This design was run with a modified .lib file in place of the original IHP SG13G2 PDK's. Gate delays, capacitances and power were changed (see the excerpt below), so these are not the results of the original IHP SG13G2. The PDK's .lef, .gds and wire RC files are unchanged.

**src/rtl/stopwatch_display.sv**
```systemverilog
// Four-digit multiplexed seven-segment driver for the stopwatch.
// Frame-synchronous digit snapshot, leading-zero blanking, whole-display blink.
module stopwatch_display #(
   parameter int SCAN_DIV     = 250000,
   parameter int BLINK_FRAMES = 25
) (
   input  logic       clk,
   input  logic       reset,
   input  logic [3:0] disp_Tenths_Seconds,
   input  logic [3:0] disp_Ones_Seconds,
   input  logic [3:0] disp_Tens_Seconds,
   input  logic [3:0] disp_Minutes,
   input  logic       lz_blank,
   input  logic       blink_en,
   output logic [6:0] seg,
   output logic       dp,
   output logic [3:0] an,
   output logic       frame_start
);

   localparam int PW = $clog2(SCAN_DIV);
   localparam int BW = (BLINK_FRAMES > 1) ? $clog2(BLINK_FRAMES) : 1;

   logic [PW-1:0] pc;
   logic [1:0]    idx;
   logic [3:0]    sh_m;
   logic [3:0]    sh_t;
   logic [3:0]    sh_o;
   logic [3:0]    sh_d;
   logic [BW-1:0] bc;
   logic          phase;

   logic          slot_end;
   logic          frame_end;
   logic [3:0]    cur;
   logic          blank;
   logic          dark;
   logic [6:0]    pat;

   assign slot_end  = (pc == PW'(SCAN_DIV - 1));
   assign frame_end = slot_end && (idx == 2'd3);

   // BCD to active-high gfedcba; anything above 9 shows a dash
   function automatic logic [6:0] bcd7(input logic [3:0] v);
      logic [6:0] p;
      case (v)
         4'd0:    p = 7'h3F;
         4'd1:    p = 7'h06;
         4'd2:    p = 7'h5B;
         4'd3:    p = 7'h4F;
         4'd4:    p = 7'h66;
         4'd5:    p = 7'h6D;
         4'd6:    p = 7'h7D;
         4'd7:    p = 7'h07;
         4'd8:    p = 7'h7F;
         4'd9:    p = 7'h6F;
         default: p = 7'h40;
      endcase
      return p;
   endfunction

   // Slot prescaler, digit index and frame-boundary snapshot of the inputs
   always_ff @(posedge clk or negedge reset) begin
      if (!reset) begin
         pc          <= '0;
         idx         <= 2'd0;
         sh_m        <= 4'd0;
         sh_t        <= 4'd0;
         sh_o        <= 4'd0;
         sh_d        <= 4'd0;
         frame_start <= 1'b0;
      end else begin
         frame_start <= 1'b0;
         if (slot_end) begin
            pc  <= '0;
            idx <= idx + 2'd1;
         end else begin
            pc <= pc + PW'(1);
         end
         if (frame_end) begin
            sh_m        <= disp_Minutes;
            sh_t        <= disp_Tens_Seconds;
            sh_o        <= disp_Ones_Seconds;
            sh_d        <= disp_Tenths_Seconds;
            frame_start <= 1'b1;
         end
      end
   end

   // Blink frame counter; held cleared whenever blinking is disabled
   always_ff @(posedge clk or negedge reset) begin
      if (!reset) begin
         bc    <= '0;
         phase <= 1'b0;
      end else if (!blink_en) begin
         bc    <= '0;
         phase <= 1'b0;
      end else if (frame_end) begin
         if (bc == BW'(BLINK_FRAMES - 1)) begin
            bc    <= '0;
            phase <= ~phase;
         end else begin
            bc <= bc + BW'(1);
         end
      end
   end

   // Select the current digit and decide whether its anode stays dark
   always_comb begin
      cur = sh_d;
      unique case (idx)
         2'd0: cur = sh_d;
         2'd1: cur = sh_o;
         2'd2: cur = sh_t;
         2'd3: cur = sh_m;
      endcase
      blank = lz_blank &&
              (((idx == 2'd3) && (sh_m == 4'd0)) ||
               ((idx == 2'd2) && (sh_m == 4'd0) && (sh_t == 4'd0)));
      dark  = (pc == '0) || blank || (blink_en && phase);
      pat   = bcd7(cur);
   end

   // Registered segment, decimal point and anode drive
   always_ff @(posedge clk or negedge reset) begin
      if (!reset) begin
         an  <= 4'hF;
         seg <= 7'h7F;
         dp  <= 1'b1;
      end else begin
         an  <= dark ? 4'hF : ~(4'b0001 << idx);
         seg <= ~pat;
         dp  <= ~idx[0];
      end
   end

endmodule

```
**config.mk**
```make
export PLATFORM = ihp-sg13g2
export DESIGN_NAME = stopwatch_display
export DESIGN_NICKNAME = d
export VERILOG_FILES = /design/src/rtl/stopwatch_display.sv
export SDC_FILE = /design/constraint.sdc
export NUM_CORES = 1
export LEC_CHECK = 0
export BUFFER_PORTS_ARGS = -buffer_cell sg13g2_buf_2
export CAP_MARGIN = 10
export CORE_ASPECT_RATIO = 0.75
export CORE_UTILIZATION = 50
export CTS_CLUSTER_DIAMETER = 50
export DETAILED_ROUTE_END_ITERATION = 10
export HOLD_SLACK_MARGIN = 0.05
export LIB_FILES = /design/modified/sg13g2_stdcell_typ_1p20V_25C.lib
export MAX_ROUTING_LAYER = Metal4
export PLACE_DENSITY = 0.73
export SLEW_MARGIN = 20
export SYNTH_ARGS = -nofsm -noshare
export SYNTH_HDL_FRONTEND = slang
export SYNTH_SLANG_ARGS = --single-unit
```
**constraint.sdc**
```tcl
create_clock -name clk -period 3.29 [get_ports clk]
set_clock_uncertainty 0.15 [all_clocks]
set_input_delay 0.658 -clock clk [delete_from_list [all_inputs] [get_ports clk]]
set_output_delay 0.658 -clock clk [all_outputs]
set_load 0.1 [all_outputs]
```
**ihp-sg13g2_excerpts/config.mk**
```make
# Excerpt of ihp-sg13g2/config.mk
# A value set with ?= is a default, which the design's own settings replace.
export DONT_USE_CELLS += \
sg13g2_lgcp_1 \
sg13g2_sighold \
sg13g2_slgcp_1 \
sg13g2_dfrbp_2
export MIN_ROUTING_LAYER    ?= Metal2
export MAX_ROUTING_LAYER    ?= Metal5
```
**ihp-sg13g2_excerpts/tech.lef**
```lef
# Excerpt of ihp-sg13g2/lef/sg13g2_tech.lef
LAYER Metal2
  TYPE ROUTING ;
  DIRECTION VERTICAL ;
  PITCH 0.48 ;
  WIDTH 0.20 ;
END Metal2
LAYER Metal3
  TYPE ROUTING ;
  DIRECTION HORIZONTAL ;
  PITCH 0.42 ;
  WIDTH 0.20 ;
END Metal3
LAYER Metal4
  TYPE ROUTING ;
  DIRECTION VERTICAL ;
  PITCH 0.48 ;
  WIDTH 0.20 ;
END Metal4
LAYER Metal5
  TYPE ROUTING ;
  DIRECTION HORIZONTAL ;
  PITCH 0.42 ;
  WIDTH 0.20 ;
END Metal5
# Excerpt of ihp-sg13g2/lef/sg13g2_stdcell.lef
SITE CoreSite
  CLASS CORE ;
  SIZE 0.48 BY 3.78 ;
END CoreSite
```
**ihp-sg13g2_excerpts/setRC.tcl**
```tcl
# Excerpt of ihp-sg13g2/setRC.tcl
# Resistance in kohm and capacitance in pF, per um of wire. Final timing uses extracted values instead.
set_layer_rc -layer Metal2 -resistance 2.53519E-03 -capacitance 1.69121E-04
set_layer_rc -layer Metal3 -resistance 1.54329E-03 -capacitance 1.82832E-04
set_layer_rc -layer Metal4 -resistance 6.31424E-04 -capacitance 1.66454E-04
set_layer_rc -layer Metal5 -resistance 6.84051E-04 -capacitance 8.57431E-05
set_wire_rc -signal -resistance 2.07259E-03 -capacitance 1.73072E-04
set_wire_rc -clock -resistance 2.48603E-03 -capacitance 1.44812E-04
```
**ihp-sg13g2_excerpts/modified/cells.lib**
```liberty
/* modified .lib (not the original values) */
/* An excerpt, not the whole library; the values are the modified ones that the flow read. Cells:
   for some kinds of gate, the type with the most total area after synthesis. It also covers part of
   the worst setup path after synthesis. Some of that path's arcs have their delay table, with only
   the index points near the path's slews and loads. Where several tables fit an arc's edges, the
   slowest sets its delay; tables that set no delay on this path are left out. The other tables are
   samples, cut to their first index points. Other cells, attributes and tables are omitted. */
/* /design/modified/sg13g2_stdcell_typ_1p20V_25C.lib (modified) */
library (sg13g2_stdcell_typ_1p20V_25C) {
  delay_model : table_lookup;
  capacitive_load_unit (1,pf);
  leakage_power_unit : "1pW";
  time_unit : "1ns";
  voltage_unit : "1V";
  nom_voltage : 1.2;
  power_lut_template (POWER_7x7ds1) {
    variable_1 : input_transition_time;
    variable_2 : total_output_net_capacitance;
  }
  lu_table_template (TIMING_DELAY_7x7ds1) {
    variable_1 : input_net_transition;
    variable_2 : total_output_net_capacitance;
  }
  power_lut_template (passive_POWER_7x1ds1) {
    variable_1 : input_transition_time;
  }
  cell (sg13g2_a221oi_1) {
    area : 14.5152;
    cell_leakage_power : 107.342;
    pin (Y) {
      direction : "output";
      function : "!((A1*A2)+(B1*B2)+C1)";
      timing () {
        related_pin : "A1";
        timing_sense : negative_unate;
        timing_type : combinational;
        cell_rise (TIMING_DELAY_7x7ds1) {
          index_1 ("0.0186, 0.0966");
          index_2 ("0.001, 0.0234, 0.039");
          values ( \
            "0.134555, 0.387261, 0.5606", \
            "0.170273, 0.425628, 0.599398" \
          );
        }
      }
    }
    pin (A1) {
      direction : "input";
      capacitance : 0.00252157;
    }
    pin (A2) {
      direction : "input";
      capacitance : 0.0025521;
    }
    pin (B1) {
      direction : "input";
      capacitance : 0.00248585;
    }
    pin (B2) {
      direction : "input";
      capacitance : 0.0025675;
    }
    pin (C1) {
      direction : "input";
      capacitance : 0.00242752;
    }
  }
  cell (sg13g2_and3_1) {
    area : 12.7008;
    cell_leakage_power : 115.863;
    pin (X) {
      direction : "output";
      function : "(A*B*C)";
    }
    pin (A) {
      direction : "input";
      capacitance : 0.00235822;
    }
    pin (B) {
      direction : "input";
      capacitance : 0.0023384;
    }
    pin (C) {
      direction : "input";
      capacitance : 0.00234591;
    }
  }
  cell (sg13g2_and4_1) {
    area : 14.5152;
    pin (X) {
      direction : "output";
      function : "(A*B*C*D)";
      timing () {
        related_pin : "B";
        timing_sense : positive_unate;
        timing_type : combinational;
        cell_rise (TIMING_DELAY_7x7ds1) {
          index_1 ("0.0186, 0.0966");
          index_2 ("0.001, 0.0234");
          values ( \
            "0.156927, 0.25928", \
            "0.193167, 0.29587" \
          );
        }
      }
    }
    pin (A) {
      direction : "input";
      capacitance : 0.00220389;
    }
    pin (B) {
      direction : "input";
      capacitance : 0.00232108;
    }
    pin (C) {
      direction : "input";
      capacitance : 0.00231681;
    }
    pin (D) {
      direction : "input";
      capacitance : 0.00232421;
    }
  }
  cell (sg13g2_buf_8) {
    area : 23.5872;
    cell_leakage_power : 533.371;
    pin (X) {
      direction : "output";
      function : "A";
      timing () {
        related_pin : "A";
        timing_sense : positive_unate;
        timing_type : combinational;
        cell_rise (TIMING_DELAY_7x7ds1) {
          index_1 ("0.0186, 0.0966, 0.174");
          index_2 ("0.001, 0.1872");
          values ( \
            "0.0670445, 0.154453", \
            "0.112414, 0.201234", \
            "0.141931, 0.233107" \
          );
        }
      }
    }
    pin (A) {
      direction : "input";
      capacitance : 0.00899407;
    }
  }
  cell (sg13g2_dfrbpq_1) {
    area : 48.9888;
    cell_leakage_power : 352.256;
    pin (Q) {
      direction : "output";
      function : "IQ";
      timing () {
        related_pin : "CLK";
        timing_sense : non_unate;
        timing_type : rising_edge;
        cell_rise (TIMING_DELAY_7x7ds1) {
          index_1 ("0.0186, 0.0966, 0.174");
          index_2 ("0.001, 0.0234");
          values ( \
            "0.165691, 0.234849", \
            "0.205516, 0.275284", \
            "0.232725, 0.302365" \
          );
        }
      }
    }
    pin (CLK) {
      direction : "input";
      capacitance : 0.00274198;
      internal_power () {
        rise_power (passive_POWER_7x1ds1) {
          index_1 ("0.0186, 0.0966, 0.174");
          values ( \
            "0.00905838, 0.00874161, 0.00876326" \
          );
        }
      }
    }
    pin (D) {
      direction : "input";
      capacitance : 0.00140542;
    }
    pin (RESET_B) {
      direction : "input";
      capacitance : 0.00503579;
    }
    ff (IQ,IQN) {
      clear : "RESET_B'";
      clocked_on : "CLK";
      next_state : "D";
    }
  }
  cell (sg13g2_inv_1) {
    area : 5.4432;
    cell_leakage_power : 73.7137;
    pin (Y) {
      direction : "output";
      function : "!(A)";
      timing () {
        related_pin : "A";
        timing_sense : negative_unate;
        timing_type : combinational;
        cell_rise (TIMING_DELAY_7x7ds1) {
          index_1 ("0.0186, 0.0966, 0.174");
          index_2 ("0.001, 0.0234");
          values ( \
            "0.0300245, 0.123949", \
            "0.0581568, 0.185973", \
            "0.0722106, 0.235104" \
          );
        }
      }
    }
    pin (A) {
      direction : "input";
      capacitance : 0.00223661;
    }
  }
  cell (sg13g2_mux2_1) {
    area : 18.144;
    cell_leakage_power : 152.73;
    pin (X) {
      direction : "output";
      function : "(!S*A0)+(S*A1)";
      timing () {
        related_pin : "S";
        timing_sense : negative_unate;
        timing_type : combinational;
        when : "(A0 * !A1)";
        cell_fall (TIMING_DELAY_7x7ds1) {
          index_1 ("0.0186, 0.0966, 0.174");
          index_2 ("0.001, 0.0234");
          values ( \
            "0.267512, 0.39504", \
            "0.331945, 0.459334", \
            "0.373003, 0.500165" \
          );
        }
      }
      internal_power () {
        related_pin : "S";
        rise_power (POWER_7x7ds1) {
          index_1 ("0.0186, 0.0966");
          index_2 ("0.001, 0.0234");
          values ( \
            "0.00780602, 0.00813334", \
            "0.00772747, 0.00803819" \
          );
        }
      }
    }
    pin (A0) {
      direction : "input";
      capacitance : 0.00272494;
    }
    pin (A1) {
      direction : "input";
      capacitance : 0.00282692;
    }
    pin (S) {
      direction : "input";
      capacitance : 0.0049493;
    }
  }
  cell (sg13g2_nand4_1) {
    area : 10.8864;
    cell_leakage_power : 76.0046;
    pin (Y) {
      direction : "output";
      function : "!(A*B*C*D)";
      timing () {
        related_pin : "D";
        timing_sense : negative_unate;
        timing_type : combinational;
        cell_fall (TIMING_DELAY_7x7ds1) {
          index_1 ("0.0186, 0.0966, 0.174");
          index_2 ("0.001, 0.0234, 0.039");
          values ( \
            "0.13356, 0.420033, 0.617337", \
            "0.175158, 0.466876, 0.664761", \
            "0.203665, 0.504632, 0.703383" \
          );
        }
      }
    }
    pin (A) {
      direction : "input";
      capacitance : 0.00226811;
    }
    pin (B) {
      direction : "input";
      capacitance : 0.00237817;
    }
    pin (C) {
      direction : "input";
      capacitance : 0.00239297;
    }
    pin (D) {
      direction : "input";
      capacitance : 0.00236948;
    }
  }
  cell (sg13g2_nor2_1) {
    area : 7.2576;
    cell_leakage_power : 93.7036;
    pin (Y) {
      direction : "output";
      function : "!(A+B)";
    }
    pin (A) {
      direction : "input";
      capacitance : 0.00234132;
    }
    pin (B) {
      direction : "input";
      capacitance : 0.00224768;
    }
  }
  cell (sg13g2_nor2_2) {
    area : 10.8864;
    pin (Y) {
      direction : "output";
      function : "!(A+B)";
      timing () {
        related_pin : "A";
        timing_sense : negative_unate;
        timing_type : combinational;
        cell_rise (TIMING_DELAY_7x7ds1) {
          index_1 ("0.0186, 0.0966, 0.174");
          index_2 ("0.001, 0.0234");
          values ( \
            "0.0472735, 0.127444", \
            "0.0752737, 0.164278", \
            "0.0895085, 0.192876" \
          );
        }
      }
    }
    pin (A) {
      direction : "input";
      capacitance : 0.00446856;
    }
    pin (B) {
      direction : "input";
      capacitance : 0.00431533;
    }
  }
  cell (sg13g2_o21ai_1) {
    area : 9.072;
    cell_leakage_power : 94.98;
    pin (Y) {
      direction : "output";
      function : "!((A1+A2)*B1)";
      timing () {
        related_pin : "A1";
        timing_sense : negative_unate;
        timing_type : combinational;
        cell_rise (TIMING_DELAY_7x7ds1) {
          index_1 ("0.0186, 0.0966");
          index_2 ("0.001, 0.0234, 0.039");
          values ( \
            "0.090236, 0.301896, 0.446828", \
            "0.12872, 0.345643, 0.490957" \
          );
        }
      }
    }
    pin (A1) {
      direction : "input";
      capacitance : 0.00316926;
    }
    pin (A2) {
      direction : "input";
      capacitance : 0.00314016;
    }
    pin (B1) {
      direction : "input";
      capacitance : 0.00301705;
    }
  }
  cell (sg13g2_or2_1) {
    area : 9.072;
    cell_leakage_power : 103.406;
    pin (X) {
      direction : "output";
      function : "(A+B)";
      timing () {
        related_pin : "A";
        timing_sense : positive_unate;
        timing_type : combinational;
        cell_rise (TIMING_DELAY_7x7ds1) {
          index_1 ("0.0186, 0.0966");
          index_2 ("0.001, 0.0234");
          values ( \
            "0.0789134, 0.171277", \
            "0.130943, 0.224039" \
          );
        }
      }
    }
    pin (A) {
      direction : "input";
      capacitance : 0.00195031;
    }
    pin (B) {
      direction : "input";
      capacitance : 0.00181472;
    }
  }
  cell (sg13g2_xnor2_1) {
    area : 14.5152;
    cell_leakage_power : 255.145;
    pin (Y) {
      direction : "output";
      function : "!(A^B)";
      timing () {
        related_pin : "A";
        timing_sense : non_unate;
        timing_type : combinational;
        cell_rise (TIMING_DELAY_7x7ds1) {
          index_1 ("0.0186, 0.0966");
          index_2 ("0.001, 0.0234");
          values ( \
            "0.0886656, 0.303856", \
            "0.133559, 0.35629" \
          );
        }
      }
      internal_power () {
        related_pin : "B";
        rise_power (POWER_7x7ds1) {
          index_1 ("0.0186, 0.0966");
          index_2 ("0.001, 0.0234");
          values ( \
            "0.00835239, 0.00831768", \
            "0.00799834, 0.00816388" \
          );
        }
      }
    }
    pin (A) {
      direction : "input";
      capacitance : 0.00455365;
    }
    pin (B) {
      direction : "input";
      capacitance : 0.00412153;
    }
  }
}
```
(results with the modified .lib)
# Yosys cells after proc, flatten, opt, wreduce, memory -nomap -nowiden
# Memories as Yosys holds them, arrays and structs flattened.
# Index checks and enable logic that the tools add are counted.
# W data, S select, Z words.
totals:
  mem_bits_ro: 112
  regBits: 55
  output_inout_bits: 13
  word_cells: 52
  memories: 1
  input_bits: 20
mem_list:
  columns: ["memory", "depth", "width", "rd", "rd_clocked_by_memory_dff", "write_ports", "line", "rtl"]
  rows:
  - ["(name not given)", 16, 7, 1, 0, 0, "46", "case (v)"]
classes:
  n_eq_ne: 7
  n_mux: 10
  reduce_logical: 14
  addsub: 3
  shifts: 1
  bitwise: 4
ops:
  columns: ["operator", "n"]
  rows:
  - ["$add A18 B1 Y18 const B", 1]
  - ["$eq A18 B18 Y1 const B", 1]
  - ["$logic_not A18 Y1", 1]
  - ["$mux W18", 1]
  - ["$pmux W4 S4", 1]
  - ["$mux W5", 3]
  - ["$logic_not A4 Y1", 2]
  - ["$not A7 Y7", 1]
  - ["$logic_and A1 B1 Y1", 6]
  - ["$add A5 B1 Y5 const B", 1]
  - ["$eq A5 B5 Y1 const B", 1]
  - ["$eq A2 B2 Y1 const B", 2]
  - ["$mux W1", 4]
  - ["$mux W4", 1]
  - ["$ne A2 B1 Y1 const B", 2]
  - ["$not A4 Y4", 1]
  - ["$shl A1 B2 Y4 const A", 1]
  - ["$logic_or A1 B1 Y1", 3]
  - ["$add A2 B1 Y2 const B", 1]
  - ["$eq A2 B1 Y1 const B", 1]
  - ["$logic_not A2 Y1", 1]
  - ["$not A1 Y1", 2]
  - ["$reduce_and A2 Y1", 1]

# Logic depth before layout (Yosys ltp)
logic_depth:
  word_depth: 8
  ltp_mapped: 8
  mapped_depth_nobuf: 4

# Least setup slack after synthesis
# Ideal clock, no wire load.
synth_timing:
  path_kind: "reg-to-reg"
  from: "register pc[0]"
  to: "register sh_m[1]"
  n_path_buf: 4
  period_less_slack_ps: 1771
  arrival_time_ps: 1481
  required_ps: 3000
  path_stages_with_launch: 9
  slack_ps: 1519
  setup_time_ps: 140
  cell_sequence: "dfrbpq_1 and4_1 buf_8 nand4_1 buf_2 nor2_2 buf_8 buf_16 mux2_1"
synth_via:
  elab_chain_cells: 2
synth_rtl:
  columns: ["item", "line", "rtl"]
  rows:
  - ["start: declaration", "24", "logic [PW-1:0] pc;"]
  - ["start signal: assignment", "78", "pc <= pc + PW'(1);"]
  - ["$eq A18 B18 Y1", "40", "assign slot_end = (pc == PW'(SCAN_DIV - 1));"]
  - ["$logic_and A1 B1 Y1", "41", "assign frame_end = slot_end && (idx == 2'd3);"]
  - ["end signal: assignment", "81", "sh_m <= disp_Minutes;"]
  - ["end: declaration", "26", "logic [3:0] sh_m;"]
# Every way passes these cells.
# A chain may end at the register's enable or synchronous reset.

# Final worst setup path
layout_timing:
  from: "register pc[0]"
  to: "register sh_d[3]"
layout_via:
  elab_chain_cells: 2
layout_rtl:
  columns: ["item", "line", "rtl"]
  rows:
  - ["$eq A18 B18 Y1", "40", null]
  - ["$logic_and A1 B1 Y1", "41", null]
  - ["end signal: assignment", "84", "sh_d <= disp_Tenths_Seconds;"]
  - ["end: declaration", "29", "logic [3:0] sh_d;"]
# Every way passes these cells.

# Use of the excerpt's cells after synthesis
synth_cell_usage:
  columns: ["cell_type", "n", "area_um2"]
  rows:
  - ["dfrbpq_1", 55, 2694.4]
  - ["mux2_1", 14, 254.0]
  - ["xnor2_1", 15, 217.7]
  - ["nand4_1", 13, 141.5]
  - ["nor2_1", 19, 137.9]
  - ["inv_1", 22, 119.8]
  - ["and3_1", 6, 76.2]
  - ["buf_8", 3, 70.8]
  - ["o21ai_1", 5, 45.4]
  - ["or2_1", 5, 45.4]
  - ["a221oi_1", 3, 43.5]
  - ["and4_1", 2, 29.0]
  - ["nor2_2", 2, 21.8]
  - ["other types (19)", 71, 958.0]
  - ["all cells", 235, 4855.3]

# Worst setup path after synthesis, arc by arc
# Ideal clock, no wire load.
synth_launch:
  path_kind: "reg-to-reg"
  launch_clock_arrival_ns: 0.0000
synth_path_arcs:
  columns: ["cell_type", "pins", "edges", "input_transition_ns", "load_cap_pF", "arc_delay_ns", "t_out_ns"]
  rows:
  - ["dfrbpq_1", "CLK to Q", "rise to rise", 0.0000, 0.0185, 0.2101, 0.2101]
  - ["and4_1", "B to X", "rise to rise", 0.0893, 0.0091, 0.2271, 0.4372]
  - ["buf_8", "A to X", "rise to rise", 0.0771, 0.0164, 0.1084, 0.5456]
  - ["nand4_1", "D to Y", "rise to fall", 0.0294, 0.0027, 0.1612, 0.7068]
  - ["buf_2", "A to X", "fall to fall", 0.1389, 0.0179, 0.1608, 0.8676]
  - ["nor2_2", "A to Y", "fall to rise", 0.0526, 0.0091, 0.0900, 0.9576]
  - ["buf_8", "A to X", "rise to rise", 0.1128, 0.0531, 0.1436, 1.1012]
  - ["buf_16", "A to X", "rise to rise", 0.0519, 0.0500, 0.0982, 1.1994]
  - ["mux2_1", "S to X", "rise to fall", 0.0333, 0.0014, 0.2820, 1.4814]
synth_path_end:
  arrival_time_ns: 1.4814
  required_ns: 3.0000
  slack_ns: 1.5186

(results with the modified .lib)
==> impl_metrics.env <==
export IMPL_track_usage=0.08310
export IMPL_ios=33
export IMPL_synth_nets=255
export IMPL_ys_top_cells_by_area="dfrbpq_1 55%, mux2_1 5.2%, xnor2_1 4.5%"
export IMPL_cp_arrival_ns=2.41
export IMPL_grt_max_degree=9
export IMPL_numPortBuffers=32
export IMPL_area_growth_pct=8.109
export IMPL_die_h_um=120.3
export IMPL_yosys_area_top_type="dfrbpq_1"
export IMPL_grt_pass1_wl_um=11890
export IMPL_cts_resized_gates=0
export IMPL_hold_class="flip-flop to flip-flop"
export IMPL_clock_sinks=55
export IMPL_postPlaceCellArea_um2=5109
export IMPL_start_util=0.5154
export IMPL_finalCritPeriodShare=0.7303
export IMPL_power_density_nw_per_um2=184.2
export IMPL_synthTopCellsByCount="55 x dfrbpq_1, 22 x inv_1, 19 x nor2_1"
export IMPL_ant_nets=0
export IMPL_cts_setup_buffers=0
export IMPL_grt_ovfl_total=0
export IMPL_synthesis_area_um2=4855
export IMPL_insertion_delay_ns=0.30
export IMPL_numCtsBuffers=9
export IMPL_drc=0
export IMPL_place_congestion=0.5864
export IMPL_slew_viol_final=0
export IMPL_cts_buffer_depth=2
export IMPL_layout_drive_gt1_share=0.1965
export IMPL_design_core_area_um2=9420
export IMPL_rsz0062_at_grt="no"
export IMPL_cp_max_fo=8
export IMPL_initialDrtViolationCount=117
export IMPL_metal4_usage=0
export IMPL_synth_flop_cell="dfrbpq_1"
export IMPL_finalInstanceArea_um2=5249
export IMPL_viasPerCell=6.358
export IMPL_drv_fanout=0
export IMPL_rows=22
export IMPL_preCtsSetupSlack_ns=0.9516
export IMPL_wl_per_cell_um=25.92
export IMPL_worstMarginPinSlew_ns=0.5531
export IMPL_synthCells=235
export IMPL_criticalPathCategory="flip-flop to flip-flop"
export IMPL_yosys_register_bits=55
export IMPL_cp_end_kind="flip-flop"
export IMPL_grtUsagemetal2=0.1435
export IMPL_insertedDiodeCount=0
export IMPL_yosysMostFrequentCell="dfrbpq_1"
export IMPL_cts_tree="done"
export IMPL_ctsHoldBuffers=0
export IMPL_htreeDepth=3
export IMPL_dieArea_um2=17900
export IMPL_hold_violations=0
export IMPL_vdd_ir_drop_max_uv=1907
export IMPL_layout_nets=306
export IMPL_fin_ws_ns=0.8874
export IMPL_num_fill_cells=495
export IMPL_n_tap_cell=0
export IMPL_p_leak_nw=336.5
export IMPL_drv_cap=0
export IMPL_period_minus_slack_ns=2.403
export IMPL_synth_cell_type_count=32
export IMPL_finalSetupTns_ns=0
export IMPL_clk_pin_slew_worst_paths_ns=0.06
export IMPL_antenna_found_initial=0
export IMPL_synth_top_cell_area_share=0.5549
export IMPL_grt_pass1_vias=1884
export IMPL_vias=1812
export IMPL_status="complete, no violations"
export IMPL_ys_warn_count=1
export IMPL_die_width_um=148.8
export IMPL_drt_wl_total_um=7387
export IMPL_ctsRootBufferMaster="buf_4"
export IMPL_max_freq_ghz=0.4162
export IMPL_crit_required_ns=3.30
export IMPL_worst_slew_margin_rel=0.7794
export IMPL_post_dp_hpwl_um=5705
export IMPL_drtPass1Iterations=4
export IMPL_seq_area_frac_synth=0.5549
export IMPL_grt_busiest_layer="Metal2"
export IMPL_use_metal3=0.1002
export IMPL_setup_viol=0
export IMPL_synth_area_per_cell_um2=20.66
export IMPL_start_kind="flip-flop"
==> metrics by stage <==
step	utilization	power [mW]	hold slack, ns	cells
after floorplan	-	0.7474	0.05830	235
after detailed placement	0.5424	0.7660	0.1836	275
after CTS	0.5572	0.9751	0.2080	285
final	0.5572	0.9668	0.2075	285
after global routing	0.5572	0.9970	0.2260	285
after global placement	0.5424	0.7651	0.1776	275
==> sequential cells by signal (all words and copies together) (netlist names) <==
signal	cells
pc	18
seg	7
bc	5
an	4
sh_d	4
sh_m	4
sh_o	4
sh_t	4
idx	2
dp	1
frame_start	1
phase	1
==> layout by cell type, fill, tap and decap left out, drive strengths merged, types with 6 or more instances in the layout <==
| master | count |
|---|---|
| buf | 57 |
| dfrbpq | 55 |
| inv | 22 |
| nor2 | 21 |
| mux2 | 21 |
| xnor2 | 15 |
| nand4 | 13 |
| nor4 | 10 |
| nand3 | 9 |
| and2 | 8 |
| nand2 | 8 |
| nand2b | 6 |
| and3 | 6 |
==> final timing paths <==
check                      slack (ns)    from  endpoint  depth (start not counted)
hold / removal                   0.21  idx[1]     an[3]                          1
setup / recovery                 0.89   pc[0]   sh_d[3]                          5
min in group asynchronous        0.50   reset   sh_t[2]                          1
max in group asynchronous        1.67   reset    pc[15]                          4
hold reg to reg                  0.21  idx[1]     an[3]                          1
setup reg to reg                 0.89   pc[0]   sh_d[3]                          5
==> where the power goes <==
part	total (mW)	switching, mW	internal, mW
sequential	0.729	0.00251	0.727
combinational	0.0245	0.0148	0.00974
clock	0.213	0.134	0.0786
total	0.967	0.151	0.815
==> logic make-up after synthesis <==
kind of cell	synth area share
compound gates	0.02951
xor+xnor	0.05082
buf+inv	0.05493
flops	0.5549
mux	0.1125
simple gates	0.1973
==> critical path, stage by stage, from the launching register on <==
cell      delay, ns
dfrbpq_1       0.27
and4_1         0.33
nand4_1        0.56
nor2_2         0.20
buf_1          0.30
mux2_2         0.46
==> final cells by class <==
cell class	count	area, um2	area share
sequential	55	2694	0.5133
multi-input combinational	151	1894	0.3609
timing repair buffer	47	401.0	0.07639
clock buffer	10	139.7	0.02662
inverter	22	119.8	0.02281
==> routing by layer <==
metal | wire length, um | part of all wire
Metal2 | 3755 | 0.51
Metal3 | 3567 | 0.48
Metal4 | 63 | 0.0085
Metal5 | 0 | 0
Power figures use the tool's default switching activity.
